$ cat config.mk
export PLATFORM = asap7
export DESIGN_NAME = trap_ctrl
export DESIGN_NICKNAME = d
export VERILOG_FILES = /design/src/rtl/trap_ctrl.sv
export SDC_FILE = /design/constraint.sdc
export NUM_CORES = 1
export LEC_CHECK = 0
export BUFFER_PORTS_ARGS = -buffer_cell BUFx2_ASAP7_75t_R
export CELL_PAD_IN_SITES_DETAIL_PLACEMENT = 0
export CELL_PAD_IN_SITES_GLOBAL_PLACEMENT = 1
export CORE_ASPECT_RATIO = 1.25
export CORE_MARGIN = 1.5
export CORE_UTILIZATION = 34
export CORNER = BC
export DETAILED_ROUTE_END_ITERATION = 7
export PLACE_DENSITY = 0.78
export SYNTH_ARGS = -nofsm -noshare
export SYNTH_HDL_FRONTEND = slang
export SYNTH_SLANG_ARGS = --single-unit
export TNS_END_PERCENT = 1
$ cat constraint.sdc
# times in ps, capacitances in fF
create_clock -name clk -period 210 [get_ports clk]
set_clock_uncertainty 20 [all_clocks]
set_input_delay 21 -clock clk [delete_from_list [all_inputs] [get_ports clk]]
set_output_delay 21 -clock clk [all_outputs]
set_load 0.5 [all_outputs]
$ cat src/rtl/trap_ctrl.sv
// -----------------------------------------------------------------------------
// trap_ctrl
//
// Trap sequencer for a simple in-order core. It looks for synchronous
// exceptions (misaligned load/store, ebreak, ecall, illegal instruction) and
// level-sensitive external interrupts, and presents one prioritised trap at a
// time to the CSR unit. It raises a one-cycle pipeline flush and tracks
// handler execution until mret.
//
// Ports
//   clk          rising-edge clock
//   rst          asynchronous active-high reset
//   instr        decode-stage instruction; opcode and funct3[1:0] are
//                registered so they line up with the execute-stage address
//   ex_pc        PC of the instruction in execute
//   addr_lo      low two bits of the execute-stage load/store address
//   is_ecall, is_ebreak, is_illegal, is_mret   decode-stage class flags
//   irq, irq_en  interrupt request lines and per-line enables
//   gie          global interrupt enable
//   trap_ack     CSR unit accepts the presented trap
//   trap_valid   trap presented (held until trap_ack)
//   trap_is_irq  1 = interrupt, 0 = exception
//   trap_cause   cause code
//   trap_epc     PC to save in mepc
//   flush        one-cycle flush pulse when a trap is taken
//   in_handler   high while the trap handler is running
//   double_fault sticky flag: exception raised inside the handler
// -----------------------------------------------------------------------------
module trap_ctrl #(
    parameter int XLEN    = 32,
    parameter int N_IRQ   = 4,
    parameter int CAUSE_W = 5
) (
    input  logic               clk,
    input  logic               rst,
    input  logic [31:0]        instr,
    input  logic [XLEN-1:0]    ex_pc,
    input  logic [1:0]         addr_lo,
    input  logic               is_ecall,
    input  logic               is_ebreak,
    input  logic               is_illegal,
    input  logic               is_mret,
    input  logic [N_IRQ-1:0]   irq,
    input  logic [N_IRQ-1:0]   irq_en,
    input  logic               gie,
    input  logic               trap_ack,
    output logic               trap_valid,
    output logic               trap_is_irq,
    output logic [CAUSE_W-1:0] trap_cause,
    output logic [XLEN-1:0]    trap_epc,
    output logic               flush,
    output logic               in_handler,
    output logic               double_fault
);

    localparam logic [6:0] OPC_LOAD  = 7'b0000011;
    localparam logic [6:0] OPC_STORE = 7'b0100011;

    localparam logic [CAUSE_W-1:0] CAUSE_ST_MIS  = CAUSE_W'(5'd6);
    localparam logic [CAUSE_W-1:0] CAUSE_LD_MIS  = CAUSE_W'(5'd4);
    localparam logic [CAUSE_W-1:0] CAUSE_EBREAK  = CAUSE_W'(5'd3);
    localparam logic [CAUSE_W-1:0] CAUSE_ECALL   = CAUSE_W'(5'd11);
    localparam logic [CAUSE_W-1:0] CAUSE_ILLEGAL = CAUSE_W'(5'd2);

    typedef enum logic [1:0] {
        ST_IDLE    = 2'd0,
        ST_REQ     = 2'd1,
        ST_HANDLER = 2'd2
    } state_t;

    // Word access needs addr_lo == 00, halfword needs addr_lo[0] == 0.
    // Byte and doubleword-encoded funct3 values never report misalignment.
    function automatic logic misaligned_f(input logic [6:0] op,
                                          input logic [1:0] f3,
                                          input logic [1:0] lo);
        logic is_mem;
        logic bad;
        is_mem = (op == OPC_LOAD) || (op == OPC_STORE);
        case (f3)
            2'b10:   bad = (lo != 2'b00);
            2'b01:   bad = lo[0];
            default: bad = 1'b0;
        endcase
        return is_mem && bad;
    endfunction

    // Index of the lowest set bit; scanning downward lets the lowest win.
    function automatic logic [4:0] lowest_idx_f(input logic [N_IRQ-1:0] p);
        logic [4:0] idx;
        idx = 5'd0;
        for (int i = N_IRQ - 1; i >= 0; i--) begin
            if (p[i]) begin
                idx = 5'(i);
            end else begin
                idx = idx;
            end
        end
        return idx;
    endfunction

    state_t               state_q;
    logic [6:0]           op_q;
    logic [1:0]           f3_q;
    logic                 trap_valid_q;
    logic                 trap_is_irq_q;
    logic [CAUSE_W-1:0]   trap_cause_q;
    logic [XLEN-1:0]      trap_epc_q;
    logic                 flush_q;
    logic                 in_handler_q;
    logic                 double_fault_q;

    logic                 mis_s;
    logic                 exc_valid_s;
    logic [CAUSE_W-1:0]   exc_cause_s;
    logic [N_IRQ-1:0]     irq_pend_s;
    logic                 irq_hit_s;
    logic [4:0]           irq_idx_s;
    logic [CAUSE_W-1:0]   irq_cause_s;
    logic                 instr_unused_s;

    // Only opcode and funct3[1:0] of the decode instruction matter here.
    assign instr_unused_s = ^{instr[31:14], instr[11:7]};

    // Misalignment uses the opcode registered last cycle against this cycle's address.
    assign mis_s = misaligned_f(op_q, f3_q, addr_lo);

    // Exception priority: misaligned > ebreak > ecall > illegal.
    always_comb begin
        exc_valid_s = 1'b1;
        exc_cause_s = {CAUSE_W{1'b0}};
        if (mis_s) begin
            exc_cause_s = (op_q == OPC_STORE) ? CAUSE_ST_MIS : CAUSE_LD_MIS;
        end else if (is_ebreak) begin
            exc_cause_s = CAUSE_EBREAK;
        end else if (is_ecall) begin
            exc_cause_s = CAUSE_ECALL;
        end else if (is_illegal) begin
            exc_cause_s = CAUSE_ILLEGAL;
        end else begin
            exc_valid_s = 1'b0;
        end
    end

    // Interrupt selection: enabled, globally gated, lowest line first.
    always_comb begin
        irq_pend_s  = irq & irq_en & {N_IRQ{gie}};
        irq_hit_s   = |irq_pend_s;
        irq_idx_s   = lowest_idx_f(irq_pend_s);
        irq_cause_s = CAUSE_W'(5'd16 + irq_idx_s);
    end

    // Trap FSM with all outputs registered.
    always_ff @(posedge clk or posedge rst) begin
        if (rst) begin
            state_q        <= ST_IDLE;
            op_q           <= 7'd0;
            f3_q           <= 2'd0;
            trap_valid_q   <= 1'b0;
            trap_is_irq_q  <= 1'b0;
            trap_cause_q   <= {CAUSE_W{1'b0}};
            trap_epc_q     <= {XLEN{1'b0}};
            flush_q        <= 1'b0;
            in_handler_q   <= 1'b0;
            double_fault_q <= 1'b0;
        end else begin
            op_q    <= instr[6:0];
            f3_q    <= instr[13:12];
            flush_q <= 1'b0;
            case (state_q)
                ST_IDLE: begin
                    // Exceptions beat interrupts; a losing interrupt stays
                    // pending because irq is level-sensitive.
                    if (exc_valid_s) begin
                        state_q       <= ST_REQ;
                        trap_valid_q  <= 1'b1;
                        trap_is_irq_q <= 1'b0;
                        trap_cause_q  <= exc_cause_s;
                        trap_epc_q    <= ex_pc;
                        flush_q       <= 1'b1;
                    end else if (irq_hit_s) begin
                        state_q       <= ST_REQ;
                        trap_valid_q  <= 1'b1;
                        trap_is_irq_q <= 1'b1;
                        trap_cause_q  <= irq_cause_s;
                        trap_epc_q    <= ex_pc;
                        flush_q       <= 1'b1;
                    end else begin
                        state_q <= ST_IDLE;
                    end
                end
                ST_REQ: begin
                    // Payload frozen until the CSR unit takes it.
                    if (trap_ack) begin
                        state_q      <= ST_HANDLER;
                        trap_valid_q <= 1'b0;
                        in_handler_q <= 1'b1;
                    end else begin
                        state_q <= ST_REQ;
                    end
                end
                ST_HANDLER: begin
                    // Interrupts are masked here; an exception wins over mret.
                    if (exc_valid_s) begin
                        double_fault_q <= 1'b1;
                    end else if (is_mret) begin
                        state_q      <= ST_IDLE;
                        in_handler_q <= 1'b0;
                    end else begin
                        state_q <= ST_HANDLER;
                    end
                end
                default: begin
                    state_q      <= ST_IDLE;
                    trap_valid_q <= 1'b0;
                    in_handler_q <= 1'b0;
                end
            endcase
        end
    end

    assign trap_valid   = trap_valid_q;
    assign trap_is_irq  = trap_is_irq_q;
    assign trap_cause   = trap_cause_q;
    assign trap_epc     = trap_epc_q;
    assign flush        = flush_q;
    assign in_handler   = in_handler_q;
    assign double_fault = double_fault_q;

endmodule

$ cat asap7_excerpts/config.mk
# Some lines of asap7/config.mk
# The design's config.mk overrides what is set with ?=.
export DONT_USE_CELLS          = *x1p*_ASAP7* *xp*_ASAP7*
export DONT_USE_CELLS          += SDF* ICG*
export MIN_ROUTING_LAYER       ?= M2
export MIN_CLK_ROUTING_LAYER   ?= M4
export MAX_ROUTING_LAYER       ?= M7
$ cat asap7_excerpts/tech.lef
# Some lines of asap7/lef/asap7_tech_1x_201209.lef
LAYER M2
  TYPE ROUTING ;
  DIRECTION HORIZONTAL ;
  WIDTH 0.018 ;
  PITCH 0.045 0.036 ;
END M2
LAYER M3
  TYPE ROUTING ;
  DIRECTION VERTICAL ;
  PITCH 0.036 ;
  WIDTH 0.018 ;
END M3
LAYER M4
  TYPE ROUTING ;
  DIRECTION HORIZONTAL ;
  PITCH 0.048 ;
  WIDTH 0.024 ;
END M4
LAYER M5
  TYPE ROUTING ;
  DIRECTION VERTICAL ;
  PITCH 0.048 ;
  WIDTH 0.024 ;
END M5
LAYER M6
  TYPE ROUTING ;
  DIRECTION HORIZONTAL ;
  PITCH 0.064 ;
  WIDTH 0.032 ;
END M6
LAYER M7
  TYPE ROUTING ;
  DIRECTION VERTICAL ;
  PITCH 0.064 ;
  WIDTH 0.032 ;
  TYPE ROUTING ;
  DIRECTION VERTICAL ;
END M7
# Some lines of asap7/lef/asap7sc7p5t_28_R_1x_220121a.lef
SITE asap7sc7p5t
  CLASS CORE ;
  SIZE 0.054 BY 0.270 ;
END asap7sc7p5t
$ cat asap7_excerpts/setRC.tcl
# Some lines of asap7/setRC.tcl
# kohm/um and fF/um, for estimates until the routed wires are extracted.
set_layer_rc -layer M2 -resistance 4.62311E-02 -capacitance 1.84542E-01
set_layer_rc -layer M3 -resistance 3.63251E-02 -capacitance 1.53955E-01
set_layer_rc -layer M4 -resistance 2.03083E-02 -capacitance 1.89434E-01
set_layer_rc -layer M5 -resistance 1.93005E-02 -capacitance 1.71593E-01
set_layer_rc -layer M6 -resistance 1.18619E-02 -capacitance 1.76146E-01
set_layer_rc -layer M7 -resistance 1.25311E-02 -capacitance 1.47030E-01
set_wire_rc -signal -resistance 3.23151E-02 -capacitance 1.73323E-01
set_wire_rc -clock -resistance 5.13971E-02 -capacitance 1.44549E-01
$ cat asap7_excerpts/cells.lib
/* Parts of the Liberty data used for synthesis and timing (excerpt, values as in the source). It
   holds, for a selection of cell families, the type with the most total area after synthesis of run
   1. Some cells of the worst setup path after synthesis of run 1 are included. Delay tables are
   given for some arcs of that path, cut to the rows and columns near its slews and loads. Where
   several tables fit an arc's edges, the slowest sets its delay; tables that set no delay on this
   path are left out. Further tables are examples, with their first few index points only. All files
   have the units and conditions of the first. Other cells, attributes and tables are omitted. */
/* asap7/lib/NLDM/asap7sc7p5t_AO_RVT_FF_nldm_211120.lib.gz */
library (asap7sc7p5t_AO_RVT_FF_nldm_211120) {
  delay_model : table_lookup;
  capacitive_load_unit (1,ff);
  leakage_power_unit : "1pW";
  time_unit : "1ps";
  voltage_unit : "1V";
  nom_temperature : 0;
  nom_voltage : 0.77;
  operating_conditions (PVT_0P77V_0C) {
    process : 1;
    temperature : 0;
    voltage : 0.77;
  }
  lu_table_template (delay_template_7x7_x1) {
    variable_1 : input_net_transition;
    variable_2 : total_output_net_capacitance;
  }
  cell (AO21x1_ASAP7_75t_R) {
    area : 0.08748;
    leakage_power () {
      value : 82.0151;
    }
    pin (Y) {
      direction : output;
      function : "(A1 * A2) + (B)";
      timing () {
        related_pin : "A2";
        timing_sense : positive_unate;
        timing_type : combinational;
        cell_rise (delay_template_7x7_x1) {
          index_1 ("5, 10");
          index_2 ("0.72, 1.44");
          values ( \
            "12.3905, 14.6609", \
            "13.773, 16.0403" \
          );
        }
      }
    }
    pin (A1) {
      direction : input;
      capacitance : 0.620008;
    }
    pin (A2) {
      direction : input;
      capacitance : 0.634173;
    }
    pin (B) {
      direction : input;
      capacitance : 0.634463;
    }
  }
}
/* asap7/lib/NLDM/asap7sc7p5t_INVBUF_RVT_FF_nldm_220122.lib.gz */
library (asap7sc7p5t_INVBUF_RVT_FF_nldm_211120) {
  lu_table_template (delay_template_7x7_x1) {
    variable_1 : input_net_transition;
    variable_2 : total_output_net_capacitance;
  }
  cell (BUFx2_ASAP7_75t_R) {
    area : 0.0729;
    pin (Y) {
      direction : output;
      function : "A";
      timing () {
        related_pin : "A";
        timing_sense : positive_unate;
        timing_type : combinational;
        cell_rise (delay_template_7x7_x1) {
          index_1 ("10, 20");
          index_2 ("2.88, 5.76, 11.52");
          values ( \
            "16.6819, 20.7855, 28.5441", \
            "19.4002, 23.4934, 31.2509" \
          );
        }
      }
    }
    pin (A) {
      direction : input;
      capacitance : 0.577042;
    }
  }
  cell (INVx1_ASAP7_75t_R) {
    area : 0.04374;
    leakage_power () {
      value : 32.6162;
    }
    pin (Y) {
      direction : output;
      function : "!A";
    }
    pin (A) {
      direction : input;
      capacitance : 0.683716;
    }
  }
}
/* asap7/lib/NLDM/asap7sc7p5t_OA_RVT_FF_nldm_211120.lib.gz */
library (asap7sc7p5t_OA_RVT_FF_nldm_211120) {
  power_lut_template (power_template_7x7_x1) {
    variable_1 : input_transition_time;
    variable_2 : total_output_net_capacitance;
  }
  cell (OA211x2_ASAP7_75t_R) {
    area : 0.11664;
    leakage_power () {
      value : 109.87;
    }
    pin (Y) {
      direction : output;
      function : "(A1 * B * C) + (A2 * B * C)";
      internal_power () {
        related_pin : "C";
        when : "(!A1 * A2 * B)";
        rise_power (power_template_7x7_x1) {
          index_1 ("5, 10, 20");
          index_2 ("1.44, 2.88");
          values ( \
            "0.241871, 0.248194", \
            "0.239628, 0.245737", \
            "0.236844, 0.242005" \
          );
        }
      }
    }
    pin (A1) {
      direction : input;
      capacitance : 0.541166;
    }
    pin (A2) {
      direction : input;
      capacitance : 0.570419;
    }
    pin (B) {
      direction : input;
      capacitance : 0.437017;
    }
    pin (C) {
      direction : input;
      capacitance : 0.447261;
    }
  }
}
/* asap7/lib/NLDM/asap7sc7p5t_SIMPLE_RVT_FF_nldm_211120.lib.gz */
library (asap7sc7p5t_SIMPLE_RVT_FF_nldm_250407) {
  lu_table_template (delay_template_7x7) {
    variable_1 : input_net_transition;
    variable_2 : total_output_net_capacitance;
  }
  cell (XOR2x1_ASAP7_75t_R) {
    area : 0.17496;
    pin (Y) {
      direction : output;
      function : "(A * !B) + (!A * B)";
      timing () {
        related_pin : "B";
        timing_sense : positive_unate;
        timing_type : combinational;
        when : "!A";
        cell_fall (delay_template_7x7) {
          index_1 ("20, 40");
          index_2 ("0.72, 1.44");
          values ( \
            "20.2538, 21.6601", \
            "25.0062, 26.4645" \
          );
        }
      }
    }
    pin (A) {
      direction : input;
      capacitance : 1.70045;
    }
    pin (B) {
      direction : input;
      capacitance : 1.69692;
    }
  }
}
/* asap7/lib/NLDM/asap7sc7p5t_SEQ_RVT_FF_nldm_220123.lib */
library (asap7sc7p5t_SEQ_RVT_FF_nldm_220123) {
  lu_table_template (delay_template_7x7) {
    variable_1 : input_net_transition;
    variable_2 : total_output_net_capacitance;
  }
  power_lut_template (passive_power_template_7x1) {
    variable_1 : input_transition_time;
  }
  cell (DFFASRHQNx1_ASAP7_75t_R) {
    area : 0.37908;
    leakage_power () {
      value : 190.671;
    }
    pin (QN) {
      direction : output;
      function : "IQN";
      timing () {
        related_pin : "CLK";
        timing_sense : non_unate;
        timing_type : rising_edge;
        cell_fall (delay_template_7x7) {
          index_1 ("5, 10");
          index_2 ("2.88, 5.76");
          values ( \
            "46.7566, 56.3899", \
            "48.2945, 57.9249" \
          );
        }
      }
    }
    pin (CLK) {
      direction : input;
      capacitance : 0.503152;
      internal_power () {
        when : "(!D * !RESETN * !SETN * !QN)";
        rise_power (passive_power_template_7x1) {
          index_1 ("5, 10, 20");
          values ( \
            "0.3345, 0.32966, 0.324972" \
          );
        }
      }
    }
    pin (D) {
      direction : input;
      capacitance : 0.623429;
    }
    pin (RESETN) {
      direction : input;
      capacitance : 0.802909;
    }
    pin (SETN) {
      direction : input;
      capacitance : 1.16446;
    }
    ff (IQN,IQNN) {
      clear : "!SETN";
      clocked_on : "CLK";
      next_state : "!D";
      preset : "!RESETN";
    }
  }
}
* Yosys cells after proc, flatten, opt, wreduce, memory -nomap -nowiden *
Index checks and enable logic that the tools add are counted.

word-level totals
  bits in registers = 53
  input bits = 82

cells by class
  reduce and logical (&&, ||, !) cells = 10
  add/subtract/negate cells = 1
  eq/ne operators = 10
  bitwise operators = 4
  multiplexer cells = 36

operator list
  cell                                           number
  two-way mux 32 bit                             2
  two-way mux 5 bit                              5
  two-way mux 1 bit                              16
  two-way mux 2 bit                              6
  two-way mux 4 bit                              3
  bitwise AND 4 bit                              2
  == test 7 x 2 -> 1 bit, second input constant  1
  == test 7 x 6 -> 1 bit, second input constant  1
  != test 2 bit, second input constant           3
  case mux 1 bit (3 select lines)                2
  case mux 2 bit (3 select lines)                1
  adder 5 bit, first input constant              1
  == test 2 x 1 -> 1 bit, second input constant  2
  == test 2 bit, second input constant           2
  AND reduction 2 bit                            2
  AND reduction 4 bit                            1
  nonzero test 2 bit                             2
  OR reduction 4 bit                             1
  != test 3 bit, second input constant           1
  AND reduction 3 bit                            1
  zero test 2 bit                                1
  inverter 1 bit                                 2
  case mux 1 bit (2 select lines)                1
  logical AND 1 bit                              1
  logical OR 1 bit                               1

* Depth between registers and ports, before layout *
Gate-level depths: netlist of run 1.

  word-level depth = 9
  depth in mapped cells = 7
  depth with buffers taken out = 5

* Worst setup path after synthesis of run 1 *
No wires, ideal clock.

  kind = register to register
  start point = register f3_q[0]
  end point = register trap_cause_q[0] (netlist: trap_cause[0])
  data required time = 175.3 ps
  path slack = 4.8 ps
  stages on the path, launching flop included = 7
  data arrival time = 170.4 ps
  cell sequence = DFFASRHQNx1 XOR2x1 NAND3x1 OA31x2 BUFx2 AO32x1 AO21x1

on the way
  cells in the longest elaborated chain, start to end = 6
  elaborated cells on any way between the ends = 9
  classes of those cells = eq/ne (2); mux (4); reduce/logical (3)

RTL lines
  element                                                         RTL line  source
  start, declared                                                 103       logic [1:0] f3_q;
  start signal, assigned                                          167       f3_q <= instr[13:12];
  == test 2 x 1 -> 1 bit / == test 2 bit (equally long branches)  79        case (f3)
  case mux 1 bit (2 select lines) *                               79
  logical AND 1 bit *                                             84        return is_mem && bad;
  two-way mux 1 bit                                               131       if (mis_s) begin
  nonzero test 2 bit (no source line)                             n/a
  AND reduction 2 bit (no source line)                            n/a
  end signal, assigned                                            160       trap_cause_q <= {CAUSE_W{1'b0}};
  end signal, assigned                                            177       trap_cause_q <= exc_cause_s;
  end signal, assigned                                            184       trap_cause_q <= irq_cause_s;
  end, declared                                                   106       logic [CAUSE_W-1:0] trap_cause_q;

Mark *: on every way between the ends. The rest lies on a longest branch, timed or not.
A chain may end at the register's enable or synchronous reset.

* Worst setup path after layout of run 1 *
  start point = register f3_q[1]
  end point = register trap_epc_q[6] (netlist: trap_epc[6])

on the way
  cells in the longest elaborated chain, start to end = 6
  elaborated cells on any way between the ends = 8
  classes of those cells = eq/ne (2); mux (3); reduce/logical (3)

RTL lines
  element                                                         RTL line  source
  == test 2 x 1 -> 1 bit / == test 2 bit (equally long branches)  79
  case mux 1 bit (2 select lines) *                               79
  logical AND 1 bit *                                             84
  two-way mux 1 bit *                                             131
  nonzero test 2 bit (no source line)                             n/a
  AND reduction 2 bit (no source line)                            n/a
  end signal, assigned                                            161       trap_epc_q <= {XLEN{1'b0}};
  end signal, assigned                                            178       trap_epc_q <= ex_pc;
  end signal, assigned                                            185       trap_epc_q <= ex_pc;
  end, declared                                                   107       logic [XLEN-1:0] trap_epc_q;

Marks and branches as above.

* Use of the excerpt's cells after synthesis of run 1 *
instances and area
  cell type         number  total area (um^2)
  DFFASRHQNx1       52      19.712
  OA211x2           35      4.082
  AO21x1            40      3.499
  INVx1             50      2.187
  BUFx2             13      0.948
  XOR2x1            1       0.175
  other types (20)  41      4.666
  all cells         232     35.269

* Worst setup path after synthesis of run 1, arc by arc *
No wires, ideal clock.

start of the path
  kind = register to register
  launch clock arrival = 0.0 ps

arc by arc
  cell type    timing arc  edge in and out  input transition (ps)  load (fF)  arc delay (ps)
  DFFASRHQNx1  CLK to QN   rise to fall     0.0                    2.95       45.4
  XOR2x1       B to Y      fall to fall     27.2                   1.28       23.1
  NAND3x1      C to Y      fall to rise     15.3                   1.79       17.3
  OA31x2       A3 to Y     rise to rise     21.7                   3.96       27.2
  BUFx2        A to Y      rise to rise     17.1                   6.32       23.5
  AO32x1       A1 to Y     rise to rise     21.7                   0.63       20.6
  AO21x1       A2 to Y     rise to rise     9.5                    0.62       13.3

end of the path
  data arrival time = 170.4 ps
  data required time = 175.3 ps
  path slack = 4.8 ps

==> impl_metrics.tcl, run 1 <==
set metrics [dict create \
    worstPathCellList "XOR2x1 -> NAND3x1 -> OA31x2 -> BUFx4f -> OA211x2 -> AO21x1" \
    place.gp.congestion 0.517 \
    cts_sinks 52 \
    worstPathArrival_ps 221 \
    cts_buffers 5 \
    antenna_left 0 \
    grt_pass1_vias 3085 \
    fill_cells 538 \
    io_buffer_count 100 \
    synth_top_area_frac 0.559 \
    syn_area_per_cell_um2 0.152 \
    dieArea_um2 174 \
    stdcell_area_um2 58.8 \
    drt_iter0_markers 62 \
    violations "setup timing" \
    total_power_mw 1.76 \
    rr_endpoint "trap_epc[6]$_DFFE_PP0P_" \
    cp-end-kind "flop" \
    fin_setup_tns_ps -1.82 \
    utilization 0.586 \
    rsz0062_at_grt "true" \
    cts_tree "built" \
    syn_to_final_growth_pct 66.8 \
    track_usage 0.0618 \
    crit_path_start_kind "flop" \
    hpwl_um 619 \
    clk_latency_ps 44 \
    hp-start "instr[5]" \
    hold_path_end "op_q[5]$_DFF_PP0_" \
    root_buffer "BUFx4" \
    synthDistinctLibCells 26 \
    grt_pass1_wl_um 1440 \
    dr_total_vias 3376 \
    placed_area_um2 46.8 \
    tightest_slew_ps 122 \
    row_count 41 \
    hp-class "in2reg" \
    worstSetupPathType "reg2reg" \
    vias_per_cell 5.46 \
    mostFrequentLayoutCell "BUFx2" \
    overflow 0 \
    synthArstFlopShare 1.00 \
    clk_pin_slew_ps 21 \
    final.min_clock_period_ps 211 \
    drive_above_1_share 0.584 \
    hold_depth 5 \
    wl_per_cell_um 1.56 \
    num_antenna_cells 0 \
    seq_area_frac_synth 0.559 \
    drt-total-wl_um 965 \
    drc 0 \
    finalHoldViolCount 0 \
    crit_start "f3_q[1]$_DFF_PP0_" \
    start_util 0.351 \
    core_area_um2 100 \
    ys_top_cells_by_area "DFFASRHQNx1, OA211x2, AO21x1" \
    chipHeight_um 14.4 \
    grt_max_degree 53 \
    htree_levels 2 \
    slew_viol_final 0 \
    dieWidth_um 12.1 \
    powerDensity_nw_per_um2 30000 \
    dp_cells 458 \
    drv_cap 0 \
    fmax_mhz 4750 \
    setup_viol 6 \
    max_stage_delay_ps 52 \
    synth_largest_area_cell "DFFASRHQNx1" \
    netlist_area_um2 35.3 \
    nets 617 \
    period_share 1.00 \
    ir_worst_vdd_mv 8.66 \
    cp_data_required_time_ps 221 \
    io_pins 124 \
    timing.rr.start "f3_q[1]$_DFF_PP0_" \
    worst-path-max-fanout 11 \
    instances_no_fill 618 \
    fin_hold_ws_ps 1.49 \
    ys_seq_elements 52 \
    place_ws_ps 0.979 \
    relSlewSlack 0.620 \
    synth_ff_type "DFFASRHQNx1" \
    ff2ff_path_depth 6 \
    clock_path_buffers 2 \
    synthCells 232 \
    worst_path_max_delay_cell "DFFASRHQNx1" \
    dr.pass1.iters 2 \
    timing.final.ws_setup_ps -0.505 \
    status "finished, violations left" \
    layout_common_cells "BUFx2, DFFASRHQNx1, TIEHIx1, INVx1, AO21x1" \
    yosysWarnings 1 \
    r2r_slack_ps -0.5 \
    p_leak_nw 27.5 \
    cts_setup_buffers 0 \
]
flip-flops by register name, indices dropped and copies added (netlist names):
| signal | flops |
|---|---|
| trap_epc | 32 |
| trap_cause | 4 |
| trap_valid | 1 |
| trap_is_irq | 1 |
| double_fault | 1 |
| flush | 1 |
| op_q | 7 |
| state_q | 2 |
| f3_q | 2 |
| in_handler | 1 |
Yosys cell counts (3+ instances only):
master	count
AND3x1	3
AO21x1	40
AO32x1	3
AOI21x1	3
BUFx2	13
DFFASRHQNx1	52
INVx1	50
NAND2x1	6
OA211x2	35
OA21x2	3
OAI21x1	3
OR3x1	3
per-layer routing:
metal  vias up  wire (µm)  global-route usage
M1        1330          -                   -
M5           0         54              0.0240
M4          56         98              0.0271
M6           0          0                   0
M2        1788        326               0.120
M3         202        486               0.131
M7           -          0                   0
how the worst max path moves through the flow:
stage / end / slack, ps
after floorplan: trap_cause[0]$_DFFE_PP0P_ / 5
after global placement: trap_epc[19]$_DFFE_PP0P_ / 3
after detailed placement: trap_epc[12]$_DFFE_PP0P_ / 1
after CTS: trap_epc[18]$_DFFE_PP0P_ / 0.8
after global routing: trap_epc[5]$_DFFE_PP0P_ / -5
final: trap_epc[6]$_DFFE_PP0P_ / -0.5
cell type report:
class | instances | area, µm² | area share
Sequential cell | 52 | 19.7 | 0.335
Tap cell | 82 | 2.39 | 0.0407
Inverter | 50 | 2.19 | 0.0372
Multi-Input combinational cell | 113 | 11.8 | 0.201
Timing Repair Buffer | 261 | 19.6 | 0.333
Clock buffer | 8 | 0.831 | 0.0141
Tie cell | 52 | 2.27 | 0.0387
repair_timing:
item | in CTS | in global routing
hold buffers | 101 | 49
hold endpoints to repair | 102 | 40
gates cloned | 0 | 2
resized for setup | 0 | 4
pin swaps | 2 | 0
endpoints found under the setup margin | 13 | 32
critical path, delay by kind of cell (launching register included):
family,cells,cell delay (ps)
AOI/OAI and AO/OA,3,64
DFF,1,52
xor gates and xnor gates,1,24
buffers and inverters,1,21
and+or+nand+nor,1,14
logic make-up after synthesis:
family                 after synthesis  share of synthesized area
XOR/XNOR                             1                    0.00496
other                                1                    0.00124
flip-flops                          52                      0.559
AND/OR/NAND/NOR                     21                     0.0591
buffers and inverters               66                      0.105
AO/OA/AOI/OAI                       91                      0.271
power by group:
group | internal (mW) | switching [mW] | total, mW
sequential | 0.574 | 0.0494 | 0.624
clock | 0.0910 | 0.114 | 0.205
combinational | 0.534 | 0.402 | 0.936
total | 1.20 | 0.565 | 1.76
No activity file was read; power rests on OpenSTA's default activity.
==> run 2, diff against run 1 <==
--- a/config.mk
+++ b/config.mk
@@ -12,6 +12,7 @@
 export CORE_MARGIN = 1.5
 export CORE_UTILIZATION = 34
 export CORNER = BC
+export CTS_BUF_LIST = BUFx8_ASAP7_75t_R
 export DETAILED_ROUTE_END_ITERATION = 7
 export PLACE_DENSITY = 0.78
 export SYNTH_ARGS = -nofsm -noshare
==> run 2 against run 1 <==
Combinational power shrank 2%. Fmax shrank 1.3%. Sequential power is essentially flat. Register-to-register slack lost 3 ps. Largest cell class unchanged. The flow finishes with violations (hold timing, setup timing). Hold slack lost 5.5 ps. Clock power grew 22%. Highest routed layer unchanged. Die area is the same. Non-clock buffer count shrank 22. Critical path depth is the same. Critical path type unchanged. Sequential cell count is the same. Total power grew 1.9%. Cell area shrank 2.4%.
==> impl_metrics.tcl, run 2 (synthesis results as in run 1) <==
set metrics [dict create \
    status "finished, violations left" \
    violations "hold timing, setup timing" \
    drv_cap 0 \
    syn_to_final_growth_pct 62.8 \
    setup_viol 11 \
    relSlewSlack 0.616 \
    clk_latency_ps 38 \
    swShare 0.314 \
    place_ws_ps 0.979 \
    grt_pass1_wl_um 1430 \
    cts_sinks 52 \
    p_comb_frac 0.512 \
    overflow 0 \
    wl_per_cell_um 1.56 \
    layout_common_cells "BUFx2, INVx1, DFFASRHQNx1, TIEHIx1, AO21x1" \
    placed_area_um2 46.8 \
    fmax_mhz 4690 \
    cts_buffers 5 \
    dr_total_vias 3255 \
    root_buffer "BUFx8" \
    clk_pin_slew_ps 15 \
    cts_setup_buffers 0 \
    drc 0 \
    fill_cells 546 \
    core_area_um2 100 \
    ctsResizeCount 0 \
    timing.rr.start "f3_q[0]$_DFF_PP0_" \
    wl_m4_um 93 \
    r2r_slack_ps -3 \
    timing.final.ws_setup_ps -3.37 \
    dr_wl_m3_um 462 \
    utilization 0.572 \
    drive_above_1_share 0.562 \
    htree_levels 2 \
    mostFrequentLayoutCell "BUFx2" \
    track_usage 0.0614 \
    final.min_clock_period_ps 213 \
    rsz0062_at_grt "true" \
    row_count 41 \
    worstPathArrival_ps 217 \
    chipHeight_um 14.4 \
    rr_endpoint "trap_epc[13]$_DFFE_PP0P_" \
    cts_tree "built" \
    num_antenna_cells 0 \
    antenna_left 0 \
    p_leak_nw 26.7 \
    start_util 0.351 \
    worst-path-max-fanout 23 \
    drt_iter0_markers 68 \
    nets 595 \
    dr.pass1.iters 4 \
    finalHoldViolCount 18 \
    vias_per_cell 5.46 \
    tightest_slew_ps 123 \
    grt_max_degree 53 \
    multi_input_area_um2 11.8 \
    wl_m2_um 322 \
    p_clk_frac 0.140 \
    power.switching_uw 564 \
    dieArea_um2 174 \
    drt-total-wl_um 930 \
    cp-end-kind "flop" \
    slew_viol_final 0 \
    power_frac_seq 0.348 \
    stdcell_area_um2 57.4 \
    hpwl_um 619 \
    cp_data_required_time_ps 213 \
    clock_path_buffers 2 \
    grt_pass1_vias 3060 \
    crit_path_start_kind "flop" \
    largest_reg_flops 32 \
    dieWidth_um 12.1 \
    hp-class "in2async" \
    ff2ff_path_depth 6 \
    p_int_mw 1.23 \
    ff_latch_area_um2 19.7 \
    io_pins 124 \
    io_buffer_count 100 \
    ir_worst_vdd_mv 8.61 \
    fin_hold_ws_ps -3.97 \
    powerDensity_nw_per_um2 31300 \
    place.gp.congestion 0.517 \
    fin_setup_tns_ps -17.5 \
    period_share 1.02 \
    worstSetupPathType "reg2reg" \
]
run 2: cell count changes in the layout (fill, tap and decap cells not counted):
cell,change
BUFx4,-5
INVx1,+2
BUFx8,+5
BUFx4f,-2
BUFx2,-22
run 2: timing repair:
action / 4_1_cts / 5_1_grt
hold endpoints to repair: 46 / 25
hold buffers: 102 / 28
pin swaps: 2 / 0
endpoints found under the setup margin: 11 / 31
cloned: 0 / 0
run 2: per-stage QoR:
step	std cells	total power, mW
2_1_floorplan	283	1.28
3_3_place_gp	458	1.50
3_5_place_dp	458	1.51
4_1_cts	568	1.80
5_1_grt	596	1.86
6_report	596	1.80
run 2: worst max path at each step:
stage                            from                         to  cells after the start
floorplan           f3_q[0]$_DFF_PP0_  trap_cause[0]$_DFFE_PP0P_                      6
global placement    f3_q[0]$_DFF_PP0_   trap_epc[19]$_DFFE_PP0P_                      6
detailed placement  f3_q[0]$_DFF_PP0_   trap_epc[12]$_DFFE_PP0P_                      6
CTS                 f3_q[1]$_DFF_PP0_   trap_epc[13]$_DFFE_PP0P_                      6
global route        f3_q[0]$_DFF_PP0_   trap_epc[18]$_DFFE_PP0P_                      6
finish              f3_q[0]$_DFF_PP0_   trap_epc[13]$_DFFE_PP0P_                      6
run 2: layer usage:
layer  share of wire  global-route usage  vias to the layer above
M1                 -                   -                     1286
M2              0.35               0.121                     1713
M3              0.50               0.129                      199
M4              0.10              0.0280                       57
M5             0.055              0.0226                        0
M6                 0                   0                        0
M7                 0                   0                        -
run 2: final cells by class:
class,instances,area share
clock buffer,6,0.0183
inverter,50,0.0381
tap,82,0.0416
clock inverter,2,0.00152
timing repair buffer,239,0.312
sequential,52,0.343
multi-input combinational,113,0.206
tie,52,0.0396
run 2: power by group through the flow:
stage | clock, mW | combinational [mW] | sequential [mW]
CTS | 0.254 | 0.918 | 0.627
detailed placement | 0 | 0.870 | 0.636
global route | 0.264 | 0.969 | 0.632
finish | 0.251 | 0.921 | 0.626
global placement | 0 | 0.864 | 0.634
floorplan | 0 | 0.646 | 0.633
run 2: critical path, cell delays in order (launching register included):
cell and delay [ps]:
DFFASRHQNx1 51, XOR2x1 23, NAND3x1 14, OA31x2 27, BUFx6f 19, OA211x2 24
AO21x1 12
==> run 3, diff against run 2 <==
--- a/config.mk
+++ b/config.mk
@@ -15,6 +15,7 @@
 export CTS_BUF_LIST = BUFx8_ASAP7_75t_R
 export DETAILED_ROUTE_END_ITERATION = 7
 export PLACE_DENSITY = 0.78
+export REMOVE_ABC_BUFFERS = 1
 export SYNTH_ARGS = -nofsm -noshare
 export SYNTH_HDL_FRONTEND = slang
 export SYNTH_SLANG_ARGS = --single-unit
==> run 3 against run 2 <==
The flow still finishes with violations (hold timing, setup timing). Sequential cell count unchanged. Setup slack improved by 2.2 ps. Cell area increased by 1.0%. Die area did not move.
==> impl_metrics.tcl, run 3 (synthesis results as in run 1) <==
set metrics [dict create \
    p_leak_nw 27.2 \
    chipHeight_um 14.4 \
    fmax_mhz 4740 \
    drive_above_1_share 0.567 \
    worstSetupPathType "reg2reg" \
    htree_levels 2 \
    nets 601 \
    io_pins 124 \
    cts_buffers 5 \
    slew_viol_final 0 \
    cts_sinks 52 \
    clk_pin_slew_ps 14 \
    worst-path-max-fanout 10 \
    max_stage_delay_ps 50 \
    largest_reg_flops 32 \
    drc 0 \
    place_ws_ps 1.83 \
    cts_tree "built" \
    dp_cells 459 \
    mostFrequentLayoutCell "BUFx2" \
    period_share 1.01 \
    antenna_left 0 \
    start_util 0.351 \
    place.gp.congestion 0.502 \
    violations "hold timing, setup timing" \
    ir_worst_vdd_mv 11.1 \
    setup_viol 8 \
    finalHoldViolCount 1 \
    dr_total_vias 3355 \
    vias_per_cell 5.57 \
    io_buffer_count 100 \
    drt-total-wl_um 986 \
    hp-class "in2reg" \
    drt_iter0_markers 76 \
    final.min_clock_period_ps 211 \
    drv_cap 0 \
    p_clk_frac 0.139 \
    root_buffer "BUFx8" \
    grt_max_degree 53 \
    p_comb_frac 0.515 \
    fin_hold_ws_ps -0.198 \
    cts_setup_buffers 0 \
    row_count 41 \
    syn_to_final_growth_pct 64.5 \
    dieWidth_um 12.1 \
    worst_path_max_delay_cell "DFFASRHQNx1" \
    clk_latency_ps 38 \
    wl_per_cell_um 1.64 \
    dieArea_um2 174 \
    overflow 0 \
    worstPathCellList "XOR2x1 -> NAND3x1 -> OA31x2 -> BUFx6f -> OA211x2 -> AO21x1" \
    timing.final.ws_setup_ps -1.19 \
    status "finished, violations left" \
    power_frac_seq 0.346 \
    layout_common_cells "BUFx2, INVx1, DFFASRHQNx1, TIEHIx1, AO21x1" \
    clock_path_buffers 2 \
    grt_pass1_vias 3235 \
    p_int_mw 1.24 \
    cp_data_required_time_ps 214 \
    worstPathArrival_ps 215 \
    powerDensity_nw_per_um2 31200 \
    power.switching_uw 570 \
    relSlewSlack 0.619 \
    fill_cells 531 \
    rsz0062_at_grt "true" \
    cp-end-kind "flop" \
    tightest_slew_ps 122 \
    swShare 0.315 \
    core_area_um2 100 \
    num_antenna_cells 0 \
    crit_path_start_kind "flop" \
    grt_pass1_wl_um 1550 \
    instances_no_fill 602 \
    dr.pass1.iters 3 \
    hpwl_um 623 \
    track_usage 0.0668 \
    utilization 0.578 \
]
run 3: repair_timing:
item                                    4_1_cts  5_1_grt
hold buffers                                102       32
pin swaps                                     0        1
hold endpoints to repair                     46       38
endpoints found under the setup margin        1       34
resized for setup                             1        6
cloned                                        0        1
run 3: power groups by stage:
| stage | Sequential [mW] | Combinational, mW | Clock, mW |
|---|---|---|---|
| finish | 0.626 | 0.930 | 0.252 |
| detailed placement | 0.636 | 0.874 | 0 |
| global route | 0.634 | 0.983 | 0.265 |
| floorplan | 0.633 | 0.573 | 0 |
| CTS | 0.627 | 0.922 | 0.255 |
| global placement | 0.634 | 0.870 | 0 |
run 3: worst paths after layout:
check / startpoint / endpoint / slack, ps / cells past startpoint
worst min-delay path: ex_pc[24] / trap_epc[24]$_DFFE_PP0P_ / -0.2 / 4
worst max register to register: f3_q[0]$_DFF_PP0_ / trap_epc[30]$_DFFE_PP0P_ / -1 / 6
max in group asynchronous: rst / trap_epc[26]$_DFFE_PP0P_ / 130 / 4
worst min register to register: double_fault$_DFFE_PP0P_ / double_fault$_DFFE_PP0P_ / 18 / 1
worst max-delay path: f3_q[0]$_DFF_PP0_ / trap_epc[30]$_DFFE_PP0P_ / -1 / 6
min in group asynchronous: rst / trap_epc[31]$_DFFE_PP0P_ / 10 / 4
run 3: metrics by stage:
stage / instance area (µm²) / power (mW) / setup TNS (ps)
5_1_grt: 58.0 / 1.88 / -111
3_5_place_dp: 46.8 / 1.51 / 0
2_1_floorplan: 36.0 / 1.21 / -4098
6_report: 58.0 / 1.81 / -3.65
4_1_cts: 55.4 / 1.80 / 0
3_3_place_gp: 46.8 / 1.50 / 0
run 3: critical path, delay by kind of cell, from the launching register on:
family                    cells  cell delay (ps)
xor gates and xnor gates      1               24
AOI/OAI and AO/OA             3               64
buffers and inverters         1               18
DFF                           1               50
and+or+nand+nor               1               18
run 3: final cells by class:
type,count,area [µm²],area share
tap,82,2.39,0.0412
multi-input combinational,113,11.8,0.204
clock inverter,2,0.0875,0.00151
tie,52,2.27,0.0392
timing repair buffer,245,18.5,0.319
inverter,50,2.19,0.0377
clock buffer,6,1.05,0.0181
sequential,52,19.7,0.340
run 3: per-layer routing:
| layer | track usage | wire length, µm | up-vias | part of all wire |
|---|---|---|---|---|
| M1 | - | - | 1298 | - |
| M2 | 0.138 | 340 | 1788 | 0.34 |
| M3 | 0.139 | 493 | 217 | 0.50 |
| M4 | 0.0253 | 99 | 52 | 0.10 |
| M5 | 0.0243 | 53 | 0 | 0.054 |
| M6 | 0 | 0 | 0 | 0 |
| M7 | 0 | 0 | - | 0 |
